===== src/rtl/cmp_rgb_pkg.sv =====
// Shared types for the two-requester RGB comparator scheduler.
// Optional build macro used by the top: CMP_RGB_STICKY_LED_EN.
package cmp_rgb_pkg;

    localparam int unsigned NUM_REQ = 2;

    typedef logic [$clog2(NUM_REQ)-1:0] req_idx_t;

    typedef enum logic [1:0] {
        IDLE = 2'd0,
        CMP  = 2'd1,
        HOLD = 2'd2
    } state_e;

    typedef struct packed {
        logic r;  // a > b
        logic g;  // a == b
        logic b;  // a < b
    } rgb_t;

endpackage : cmp_rgb_pkg


===== src/rtl/cmp_rgb_core.sv =====
// Combinational unsigned magnitude comparator producing a one-hot R/G/B code.
module cmp_rgb_core
    import cmp_rgb_pkg::*;
#(
    parameter int WIDTH = 2
) (
    input  logic [WIDTH-1:0] a_i,
    input  logic [WIDTH-1:0] b_i,
    output rgb_t             rgb_o
);

    always_comb begin
        rgb_o.r = (a_i > b_i);
        rgb_o.g = (a_i == b_i);
        rgb_o.b = (a_i < b_i);
    end

endmodule : cmp_rgb_core


===== src/rtl/cmp_rgb_scheduler.sv =====
// Round-robin scheduler sharing one comparator and RGB LED between two requesters.
// Define CMP_RGB_STICKY_LED_EN to keep the last R/G/B result visible through IDLE.
module cmp_rgb_scheduler
    import cmp_rgb_pkg::*;
#(
    parameter int WIDTH       = 2,
    parameter int HOLD_CYCLES = 4
) (
    input  logic             clk,
    input  logic             reset,
    input  logic             req0_valid,
    input  logic [WIDTH-1:0] req0_a,
    input  logic [WIDTH-1:0] req0_b,
    output logic             req0_ready,
    input  logic             req1_valid,
    input  logic [WIDTH-1:0] req1_a,
    input  logic [WIDTH-1:0] req1_b,
    output logic             req1_ready,
    output logic             R,
    output logic             G,
    output logic             B,
    output logic             resp_valid,
    output logic             resp_id,
    output logic             busy
);

`ifdef CMP_RGB_STICKY_LED_EN
    localparam bit STICKY = 1'b1;
`else
    localparam bit STICKY = 1'b0;
`endif

    localparam int CNT_W = (HOLD_CYCLES > 0) ? $clog2(HOLD_CYCLES + 1) : 1;
    localparam logic [CNT_W-1:0] HOLD_LOAD = CNT_W'((HOLD_CYCLES > 0) ? HOLD_CYCLES - 1 : 0);

    state_e           state_q, state_d;
    logic [CNT_W-1:0] cnt_q, cnt_d;
    req_idx_t         rr_q, rr_d;          // index granted most recently
    logic             rr_seen_q, rr_seen_d; // any grant since reset; req0 wins ties until then
    logic [WIDTH-1:0] a_q, a_d, b_q, b_d;
    req_idx_t         id_q, id_d;
    rgb_t             rgb_q, rgb_d;
    logic             resp_valid_q, resp_valid_d;
    req_idx_t         grant;
    rgb_t             cmp_rgb;

    cmp_rgb_core #(.WIDTH(WIDTH)) u_core (
        .a_i   (a_q),
        .b_i   (b_q),
        .rgb_o (cmp_rgb)
    );

    // NOTE: every output of this block gets a default first so no path infers a latch.
    always_comb begin
        state_d      = state_q;
        cnt_d        = cnt_q;
        rr_d         = rr_q;
        rr_seen_d    = rr_seen_q;
        a_d          = a_q;
        b_d          = b_q;
        id_d         = id_q;
        rgb_d        = rgb_q;
        resp_valid_d = 1'b0;
        grant        = '0;
        req0_ready   = 1'b0;
        req1_ready   = 1'b0;

        unique case (state_q)
            IDLE: begin
                if (!STICKY) rgb_d = '0;
                if (req0_valid || req1_valid) begin
                    if (req0_valid && req1_valid) grant = rr_seen_q ? ~rr_q : '0;
                    else                          grant = req1_valid;
                    req0_ready = (grant == 1'b0);
                    req1_ready = (grant == 1'b1);
                    a_d        = grant ? req1_a : req0_a;
                    b_d        = grant ? req1_b : req0_b;
                    id_d       = grant;
                    rr_d       = grant;
                    rr_seen_d  = 1'b1;
                    state_d    = CMP;
                end
            end
            CMP: begin
                rgb_d        = cmp_rgb;
                resp_valid_d = 1'b1;
                if (HOLD_CYCLES > 0) begin
                    state_d = HOLD;
                    cnt_d   = HOLD_LOAD;
                end else begin
                    state_d = IDLE;
                end
            end
            HOLD: begin
                if (cnt_q == '0) begin
                    state_d = IDLE;
                    if (!STICKY) rgb_d = '0;
                end else begin
                    cnt_d = cnt_q - CNT_W'(1);
                end
            end
            default: state_d = IDLE;
        endcase
    end

    // NOTE: state registers use non-blocking assignments so every flop samples pre-edge values.
    always_ff @(posedge clk) begin
        if (reset) begin
            state_q      <= IDLE;
            cnt_q        <= '0;
            rr_q         <= '0;
            rr_seen_q    <= 1'b0;
            a_q          <= '0;
            b_q          <= '0;
            id_q         <= '0;
            rgb_q        <= '0;
            resp_valid_q <= 1'b0;
        end else begin
            state_q      <= state_d;
            cnt_q        <= cnt_d;
            rr_q         <= rr_d;
            rr_seen_q    <= rr_seen_d;
            a_q          <= a_d;
            b_q          <= b_d;
            id_q         <= id_d;
            rgb_q        <= rgb_d;
            resp_valid_q <= resp_valid_d;
        end
    end

    assign R          = rgb_q.r;
    assign G          = rgb_q.g;
    assign B          = rgb_q.b;
    assign resp_valid = resp_valid_q;
    assign resp_id    = id_q;
    assign busy       = (state_q != IDLE);

endmodule : cmp_rgb_scheduler

===== config.mk =====
export PLATFORM = asap7
export DESIGN_NAME = cmp_rgb_scheduler
export DESIGN_NICKNAME = d
export VERILOG_FILES = /design/src/rtl/cmp_rgb_pkg.sv /design/src/rtl/cmp_rgb_core.sv /design/src/rtl/cmp_rgb_scheduler.sv
export SDC_FILE = /design/constraint.sdc
export NUM_CORES = 1
export LEC_CHECK = 0
export ABC_AREA = 0
export ABC_CLOCK_PERIOD_IN_PS = 270
export BUFFER_PORTS_ARGS = -buffer_cell BUFx2_ASAP7_75t_R
export CAP_MARGIN = 20
export CORE_MARGIN = 1.5
export CORE_UTILIZATION = 55
export CORNER = BC
export CTS_CLUSTER_DIAMETER = 8
export DETAILED_ROUTE_END_ITERATION = 7
export PLACE_DENSITY = 0.9
export SETUP_SLACK_MARGIN = 30.0
export SYNTH_ARGS = -nofsm -noshare
export SYNTH_HDL_FRONTEND = slang
export SYNTH_HIERARCHICAL = 1
export SYNTH_MINIMUM_KEEP_SIZE = 0
export SYNTH_SLANG_ARGS = --single-unit

===== constraint.sdc =====
# times in ps, capacitances in fF
create_clock -name clk -period 270 [get_ports clk]
set_clock_uncertainty 5 [all_clocks]
set_input_delay 27 -clock clk [delete_from_list [all_inputs] [get_ports clk]]
set_output_delay 27 -clock clk [all_outputs]
set_load 2 [all_outputs]

==> flow_summary.ini, run 1 <==
[status]
outcome = finished, final reports clean

[detailed_routing]
antenna_left = 0
drt_iter0_markers = 21
wl_m2_um = 71
m4WireLength_um = 13
wl_um = 191
m3_wirelength_um = 94
via_per_inst = 5.60
vias = 784
drc = 0
first_pass_iters = 3
wl_per_cell_um = 1.36

[cts]
htreeDepth = 1
insertion_delay_ps = 32
cts_resized = 0
numCtsBuffers = 3
cts_hold_buf = 0
cts_buffer_depth = 2
clock-root-buffer = BUFx2
clk_pin_slew_ps = 21
cts_tree = done
cts_setup_buffers = 0
clock_sinks = 15

[global_routing]
grt_first_pass_wirelength_um = 323
grt_start_max_net_pins = 13
grt_use_total_pct = 4.40
grt.m3_usage_pct = 9.30
top_usage_layer = M3
grt_use_m2_pct = 7.89
m4_usage_pct = 2.03
gr-total-overflow = 0
grt_pass1_vias = 775

[synthesis]
seq_area_frac_synth_pct = 39.2
syn_avg_cell_area_um2 = 0.127
synth_cell_types = 26
ys_warn_count = 33
ys.flop_type = DFFHQNx1
async_reset_ff_share_pct = 0
synthCells = 88
synth_seq_cells = 15
syn_area_um2 = 11.2
synthesis.nets = 100

[worst_setup_path]
cp.arrival_ps = 171
crit_type = register to primary output
cp-endpoint = req1_ready
r2r_slack_ps = 97
r2r-start = state_q[0]$_SDFFE_PP0P_
crit_path_start = state_q[0]$_SDFFE_PP0P_
cp_max_fo = 12
r2r_end = a_q[1]$_SDFFE_PP0P_
cp_top_family = flip-flops
critPathBufInv = 1
cp_slowest_cell = DFFHQNx1
crit_cells = 3
crit_chain = AND3x1, AND2x2, BUFx2
crit_path_end_kind = primary output
max_stage_delay_ps = 68
reg2reg_depth = 4
critical_path.startpoint_type = register
required_ps = 238

[finish]
final_cells = 140
drive_above_1_share_pct = 38.9
antenna_cells = 0
final_cell_mix = 22 x BUFx2, 16 x INVx1, 15 x DFFHQNx1, 9 x AND3x1, 6 x OA21x2
nNetsFinal = 121
syn_to_final_growth_pct = 21.5
mostFrequentLayoutCell = BUFx2

[timing]
tns_ps = 0
rsz0062_at_grt = no
slew_headroom_pct = 77.9
final_hold_viol_count = 0
fin_crit_ps = 203
tightest_slew_ps = 70.8
drv_slew = 0
finalCritPeriodShare_pct = 75.2
fmax_mhz = 4920
setup_viol = 0

[floorplanning]
core_um2 = 19.4
start_util_pct = 57.7
die_area_um2 = 56.3
row_count = 16
die_y_um = 7.51
die_w_um = 7.51
io_pins = 20

[pwr]
ir_drop_mv = 5.19
leakage_nw = 7.95
power_density_nw_per_um2 = 16600

[min_path]
hp-start = reset
hold_class = input pin to register

[placed_design]
gp_congestion = 0.504
portBuffers = 19
place_inst = 136
post-dp-hpwl_um = 159

[run]
maxCapViolCount = 0
-- Yosys cell counts (2+ instances only) --
master | number | area share, %
NAND2x1 | 2 | 1.6
AND3x1 | 9 | 7.0
MAJx2 | 3 | 3.5
AND2x2 | 4 | 3.1
OR4x1 | 2 | 1.8
AOI21x1 | 2 | 2.1
DFFHQNx1 | 15 | 39
NOR2x1 | 4 | 3.1
AO22x1 | 4 | 4.7
OR3x1 | 2 | 1.6
BUFx6f | 2 | 2.6
OA21x2 | 6 | 5.5
AO32x1 | 3 | 3.1
AO21x1 | 2 | 1.6
INVx1 | 16 | 6.3
INVx2 | 2 | 1.0
-- worst min path at each step --
| stage | cells past startpoint | to | slack (ps) |
|---|---|---|---|
| final | 2 | cnt_q[0]$_SDFFE_PP0P_ | 2 |
| after global routing | 2 | cnt_q[0]$_SDFFE_PP0P_ | 2 |
| after floorplan | 1 | rr_seen_q$_SDFFE_PP0P_ | 36 |
| after CTS | 2 | cnt_q[0]$_SDFFE_PP0P_ | 3 |
| after detailed placement | 1 | rr_seen_q$_SDFFE_PP0P_ | 38 |
| after global placement | 2 | R$_SDFFE_PP0P_ | 38 |
-- cell type report --
type	instances	area (um^2)
Sequential cell	15	4.37
Inverter	19	0.889
Tap cell	32	0.933
Clock buffer	4	0.452
Timing Repair Buffer	19	1.39
Multi-Input combinational cell	51	5.54
Fill cell	103	5.79
-- metal layers --
| layer | part of all wire [%] | vias up |
|---|---|---|
| M7 | 0 | - |
| M6 | 0 | 0 |
| M5 | 6.3 | 0 |
| M4 | 6.8 | 15 |
| M3 | 49 | 32 |
| M2 | 37 | 403 |
| M1 | - | 334 |
-- state kept, by name, summed over array words and instances, names as in the netlist --
signal and cells:
b_q 2, a_q 2, resp_id 1, state_q 2
G 1, R 1, B 1, rr_seen_q 1
resp_valid 1, cnt_q 3
-- power breakdown --
part	switching [W]	leakage (nW)	total [W]	internal (W)
clock	0.0000276	0.359	0.0000675	0.0000399
sequential	0.00000811	2.43	0.000102	0.0000935
combinational	0.0000269	5.15	0.0000563	0.0000294
total	0.0000626	7.95	0.000225	0.000163
-- cell families after synthesis --
logic type	after synthesis	synth area share [%]
adders and majority gates	3	3.52
xor gates and xnor gates	1	1.57
DFF	15	39.2
AOI/OAI and AO/OA	21	22.6
and+or+nand+nor	26	21.9
buffers and inverters	22	11.2
-- through the flow --
stage / utilization (%) / power, W / cell area [um^2] / hold slack [ps] / setup WS [ps]
floorplan: - / 0.000152 / 11.2 / 35.8 / 124
global placement: 67.8 / 0.000160 / 13.1 / 37.9 / 101
detailed placement: 67.8 / 0.000161 / 13.1 / 37.8 / 97.2
CTS: 70.1 / 0.000226 / 13.6 / 2.61 / 67.2
global route: 70.1 / 0.000232 / 13.6 / 2.32 / 61.3
finish: 70.1 / 0.000225 / 13.6 / 2.13 / 66.9
(Power assumes the default switching activity.)
==> run 2, diff against run 1 <==
Settings changed: ABC_AREA 0 to 1, ABC_CLOCK_PERIOD_IN_PS 270 to 203, CORE_UTILIZATION 55 to 53, PLACE_DENSITY 0.9 to 0.87.
Clock period 270 ps to 203 ps, I/O delays scaled along.
==> flow_summary.ini, run 2 <==
[cts]
insertion_delay_ps = 33
numCtsBuffers = 3
clk_pin_slew_ps = 21
cts_tree = done
htreeDepth = 1
clock-root-buffer = BUFx2
cts_buffer_depth = 2
clock_sinks = 15

[worst_setup_path]
cp_max_fo = 3
crit_type = register to primary output
required_ps = 178
max_stage_delay_ps = 49
critPathBufInv = 2
cp.arrival_ps = 148
crit_path_end_kind = primary output
cp_top_family = flip-flops
crit_chain = NAND2x2, AOI21x1, INVx3, NOR2x2, BUFx3
critical_path.startpoint_type = register
cp_slowest_cell = DFFHQNx2

[placed_design]
gp_congestion = 0.530
portBuffers = 19
post-dp-hpwl_um = 161

[synthesis]
synthesis.nets = 114
syn_avg_cell_area_um2 = 0.118
synthTopCellsByArea = DFFHQNx1 36%, AOI21x1 13%, NOR2x1 11%, INVx1 8.7%, NAND2x1 8.0%
synth_common_cells = 24 x INVx1, 15 x DFFHQNx1, 15 x NOR2x1
synth_seq_cells = 15
yosysMostFrequentCell = INVx1
ys_warn_count = 33
syn_area_um2 = 12.0
synth_cell_types = 20
yosys.area.top_type_share_pct = 36.4
synthCells = 102
yosys.area.top_type = DFFHQNx1
async_reset_ff_share_pct = 0
seq_area_frac_synth_pct = 36.4
ys.flop_type = DFFHQNx1

[run]
maxCapViolCount = 0

[floorplanning]
die_y_um = 7.76
die_w_um = 7.76
core_um2 = 21.6
start_util_pct = 55.8
io_pins = 20
row_count = 17
die_area_um2 = 60.3

[finish]
largest_reg_flops = 3
antenna_cells = 0
fillCellCount = 95
drive_above_1_share_pct = 36.7
top_register = cnt_q
post-route-util_pct = 74.5
multi_input_area_um2 = 6.39
mostFrequentLayoutCell = BUFx2
syn_to_final_growth_pct = 33.6
final_cell_mix = 30 x BUFx2, 24 x INVx1, 15 x NOR2x1, 13 x DFFHQNx1, 13 x AOI21x1
final-seq-area_um2 = 4.40
nNetsFinal = 152

[global_routing]
grt_first_pass_wirelength_um = 399
m4_usage_pct = 2.64
top_usage_layer = M3
grt_start_max_net_pins = 10
grt.m3_usage_pct = 11.2
grt_use_m2_pct = 9.88
grt_pass1_vias = 918
grt_use_total_pct = 5.30
gr-total-overflow = 0

[timing]
fmax_mhz = 5760
rsz0062_at_grt = yes
finalCritPeriodShare_pct = 85.6
setup_viol = 0
slew_headroom_pct = 85.9
final_hold_viol_count = 0
tightest_slew_ps = 45.0
tns_ps = 0
fin_crit_ps = 174
drv_slew = 0

[min_path]
hold_class = input pin to register

[pwr]
ir_drop_mv = 6.98
leakage_nw = 9.35
power_density_nw_per_um2 = 20800

[detailed_routing]
antenna_left = 0
via_per_inst = 5.21
wl_per_cell_um = 1.43
wl_um = 248
drc = 0
vias = 902
first_pass_iters = 4
drt_iter0_markers = 20

[status]
outcome = finished, final reports clean
## run 2: path summary, 6_finish.rpt
check	end	cells after the start	slack, ps	startpoint
worst max-delay path	req0_ready	5	29	state_q[1]$_SDFFE_PP0P_
worst min-delay path	cnt_q[1]$_SDFFE_PP0P_	3	9	reset
worst max register to register	cnt_q[1]$_SDFFE_PP0P_	8	32	state_q[0]$_SDFFE_PP0P_
worst min register to register	R$_SDFFE_PP0P_	3	42	R$_SDFFE_PP0P_
## run 2: area by class of cell
cell class,instances,share of cell area [%]
inverters,27,7.80
flip-flops and latches,15,27.4
clock buffers,4,2.81
well taps,34,6.17
repair buffers,34,16.1
multi-input cells,59,39.7
## run 2: kinds of logic after synthesis
kind of cell,after synthesis,synth area share (%)
AO/OA/AOI/OAI,24,23.0
XOR/XNOR,2,2.79
AND/OR/NAND/NOR,33,26.2
flip-flops,15,36.4
buffers and inverters,28,11.6
## run 2: stage by stage
step / area, um^2 / total power (W) / hold slack (ps) / std cells / setup slack (ps)
global route: 16.1 / 0.000344 / 8.97 / 173 / 23.9
floorplan: 12.0 / 0.000213 / 19.6 / 102 / 45.4
finish: 16.1 / 0.000334 / 9.11 / 173 / 29.3
global placement: 14.3 / 0.000228 / 32.4 / 154 / 41.2
detailed placement: 14.3 / 0.000229 / 32.7 / 154 / 38.6
CTS: 15.7 / 0.000327 / 9.00 / 170 / 27.4
## run 2: worst reg2reg max path: cells and delay by family (launching register included)
| family | cells | stage delay [ps] |
|---|---|---|
| AND/OR/NAND/NOR | 4 | 57 |
| flip-flops | 1 | 49 |
| buffers and inverters | 3 | 42 |
| AO/OA/AOI/OAI | 1 | 9 |
## run 2: routing by layer
layer  part of all wire, %  wire (um)
M4                      10         26
M6                       0          0
M5                     4.0         10
M2                      33         81
M7                       0          0
M3                      52        129
## run 2: power by group
group / switching [W] / total, W / internal, W / leakage (nW)
logic: 0.0000606 / 0.000108 / 0.0000474 / 6.48
registers: 0.00000869 / 0.000135 / 0.000126 / 2.51
clock network: 0.0000385 / 0.0000916 / 0.0000531 / 0.359
total: 0.000108 / 0.000334 / 0.000226 / 9.35
## run 2: what timing repair did
action / CTS / global route
hold endpoints to repair: 6 / 0
resized for setup: 3 / 1
pin swaps: 1 / 1
hold buffers: 9 / 0
endpoints found under the setup margin: 2 / 2
setup buffers: 3 / 3
==> run 3, diff against run 2 <==
Settings changed: ABC_CLOCK_PERIOD_IN_PS 203 to 170.
Clock period 203 ps to 170 ps, I/O delays scaled along.
==> flow_summary.ini, run 3 (same netlist as run 2, synthesis figures left out) <==
[status]
outcome = finished, final reports clean

[detailed_routing]
drt_iter0_markers = 17
wl_per_cell_um = 1.65
vias = 1010
wl_um = 301
m3_wirelength_um = 148
via_per_inst = 5.55
antenna_left = 0
drc = 0
first_pass_iters = 4
m4WireLength_um = 40
wl_m2_um = 101

[cts]
cts_buffer_depth = 2
clock_sinks = 15
insertion_delay_ps = 33
htreeDepth = 1
cts_tree = done
clk_pin_slew_ps = 23
numCtsBuffers = 3
clock-root-buffer = BUFx2

[worst_setup_path]
required_ps = 148
critical_path.startpoint_type = register
critPathBufInv = 1
crit_type = register to primary output
crit_chain = AOI21x1, NOR2x1, NOR2x2, BUFx6f
cp.arrival_ps = 146
r2r-start = state_q[0]$_SDFFE_PP0P_
crit_path_end_kind = primary output
crit_path_start = resp_id$_SDFFE_PP0P_
cp_slowest_cell = DFFHQNx1
max_stage_delay_ps = 48
cp_top_family = flip-flops
cp_max_fo = 3

[finish]
fillCellCount = 70
top_register = cnt_q
nNetsFinal = 161
syn_to_final_growth_pct = 47.5
largest_reg_flops = 3
post-route-util_pct = 82.3
mostFrequentLayoutCell = BUFx2
stdcell_area_um2 = 17.7
antenna_cells = 0
final_cells = 182
final_cell_mix = 28 x BUFx2, 23 x INVx1, 13 x DFFHQNx1, 13 x AOI21x1, 13 x BUFx3
drive_above_1_share_pct = 45.9

[floorplanning]
die_w_um = 7.76
io_pins = 20
core_um2 = 21.6
die_y_um = 7.76
row_count = 17
die_area_um2 = 60.3
start_util_pct = 55.8

[timing]
fmax_mhz = 5960
drv_slew = 0
setup_slack_ps = 2.08
tightest_slew_ps = 36.6
final_hold_viol_count = 0
whs_ps = 1.82
finalCritPeriodShare_pct = 98.8
rsz0062_at_grt = yes
setup_viol = 0
slew_headroom_pct = 88.6
fin_crit_ps = 168

[placed_design]
portBuffers = 19
gp_congestion = 0.541
postPlaceCellArea_um2 = 14.6
post-dp-hpwl_um = 167
dpl_worst_slack_ps = 12.8
place_inst = 157

[pwr]
ir_drop_mv = 8.47
leakage_nw = 11.0
p_comb_share_pct = 37.1
p_sw_share_pct = 33.3
power_frac_clock_pct = 25.9
intPower_w = 0.000288
pwr-share-seq_pct = 37.0
p_sw_w = 0.000144
power_density_nw_per_um2 = 24400

[global_routing]
grt_first_pass_wirelength_um = 410
grt_use_total_pct = 5.40
grt_start_max_net_pins = 10
grt_pass1_vias = 975
gr-total-overflow = 0

[min_path]
hp-start = reset
hold_class = input pin to register

[run]
maxCapViolCount = 0
## run 3: final cells by class
cell class	instances	area, um^2	share of cell area [%]
clock buffers	4	0.452	2.55
inverters	27	1.30	7.31
multi-input cells	59	6.91	38.9
flip-flops and latches	15	4.40	24.8
well taps	34	0.991	5.59
repair buffers	43	3.69	20.8
## run 3: through the flow
step	setup TNS (ps)	power, W
global placement	0	0.000276
detailed placement	0	0.000278
finish	0	0.000432
CTS	0	0.000400
global route	-0.740	0.000442
floorplan	0	0.000256
## run 3: power groups by stage
| stage | clock [W] | sequential [W] | combinational (W) |
|---|---|---|---|
| after floorplan | 0 | 0.000166 | 0.0000897 |
| final | 0.000112 | 0.000160 | 0.000160 |
| after global placement | 0 | 0.000165 | 0.000111 |
| after CTS | 0.000110 | 0.000159 | 0.000131 |
| after detailed placement | 0 | 0.000165 | 0.000113 |
| after global routing | 0.000115 | 0.000160 | 0.000166 |
## run 3: final timing paths
check / end / slack (ps) / cells past startpoint
min reg2reg: R$_SDFFE_PP0P_ / 42 / 3
max: req0_ready / 2 / 4
min: cnt_q[1]$_SDFFE_PP0P_ / 2 / 3
max reg2reg: cnt_q[1]$_SDFFE_PP0P_ / 4 / 9
## run 3: metal layers
metal	global-route usage, %	up-vias	part of all wire, %
M1	-	398	-
M2	9.65	537	34
M3	11.5	65	49
M4	2.57	10	13
M5	2.47	0	3.7
M6	0	0	0
M7	0	-	0
## run 3: worst min-delay path: stages
cell     delay (ps)
BUFx2            11
BUFx3            18
AOI21x1           7
## run 3: what timing repair did
action / in CTS / in global routing
endpoints found under the hold margin: 4 / 0
pin swaps: 1 / 8
setup buffers: 6 / 7
resized for setup: 3 / 18
endpoints found under the setup margin: 10 / 16
hold buffers: 8 / 0
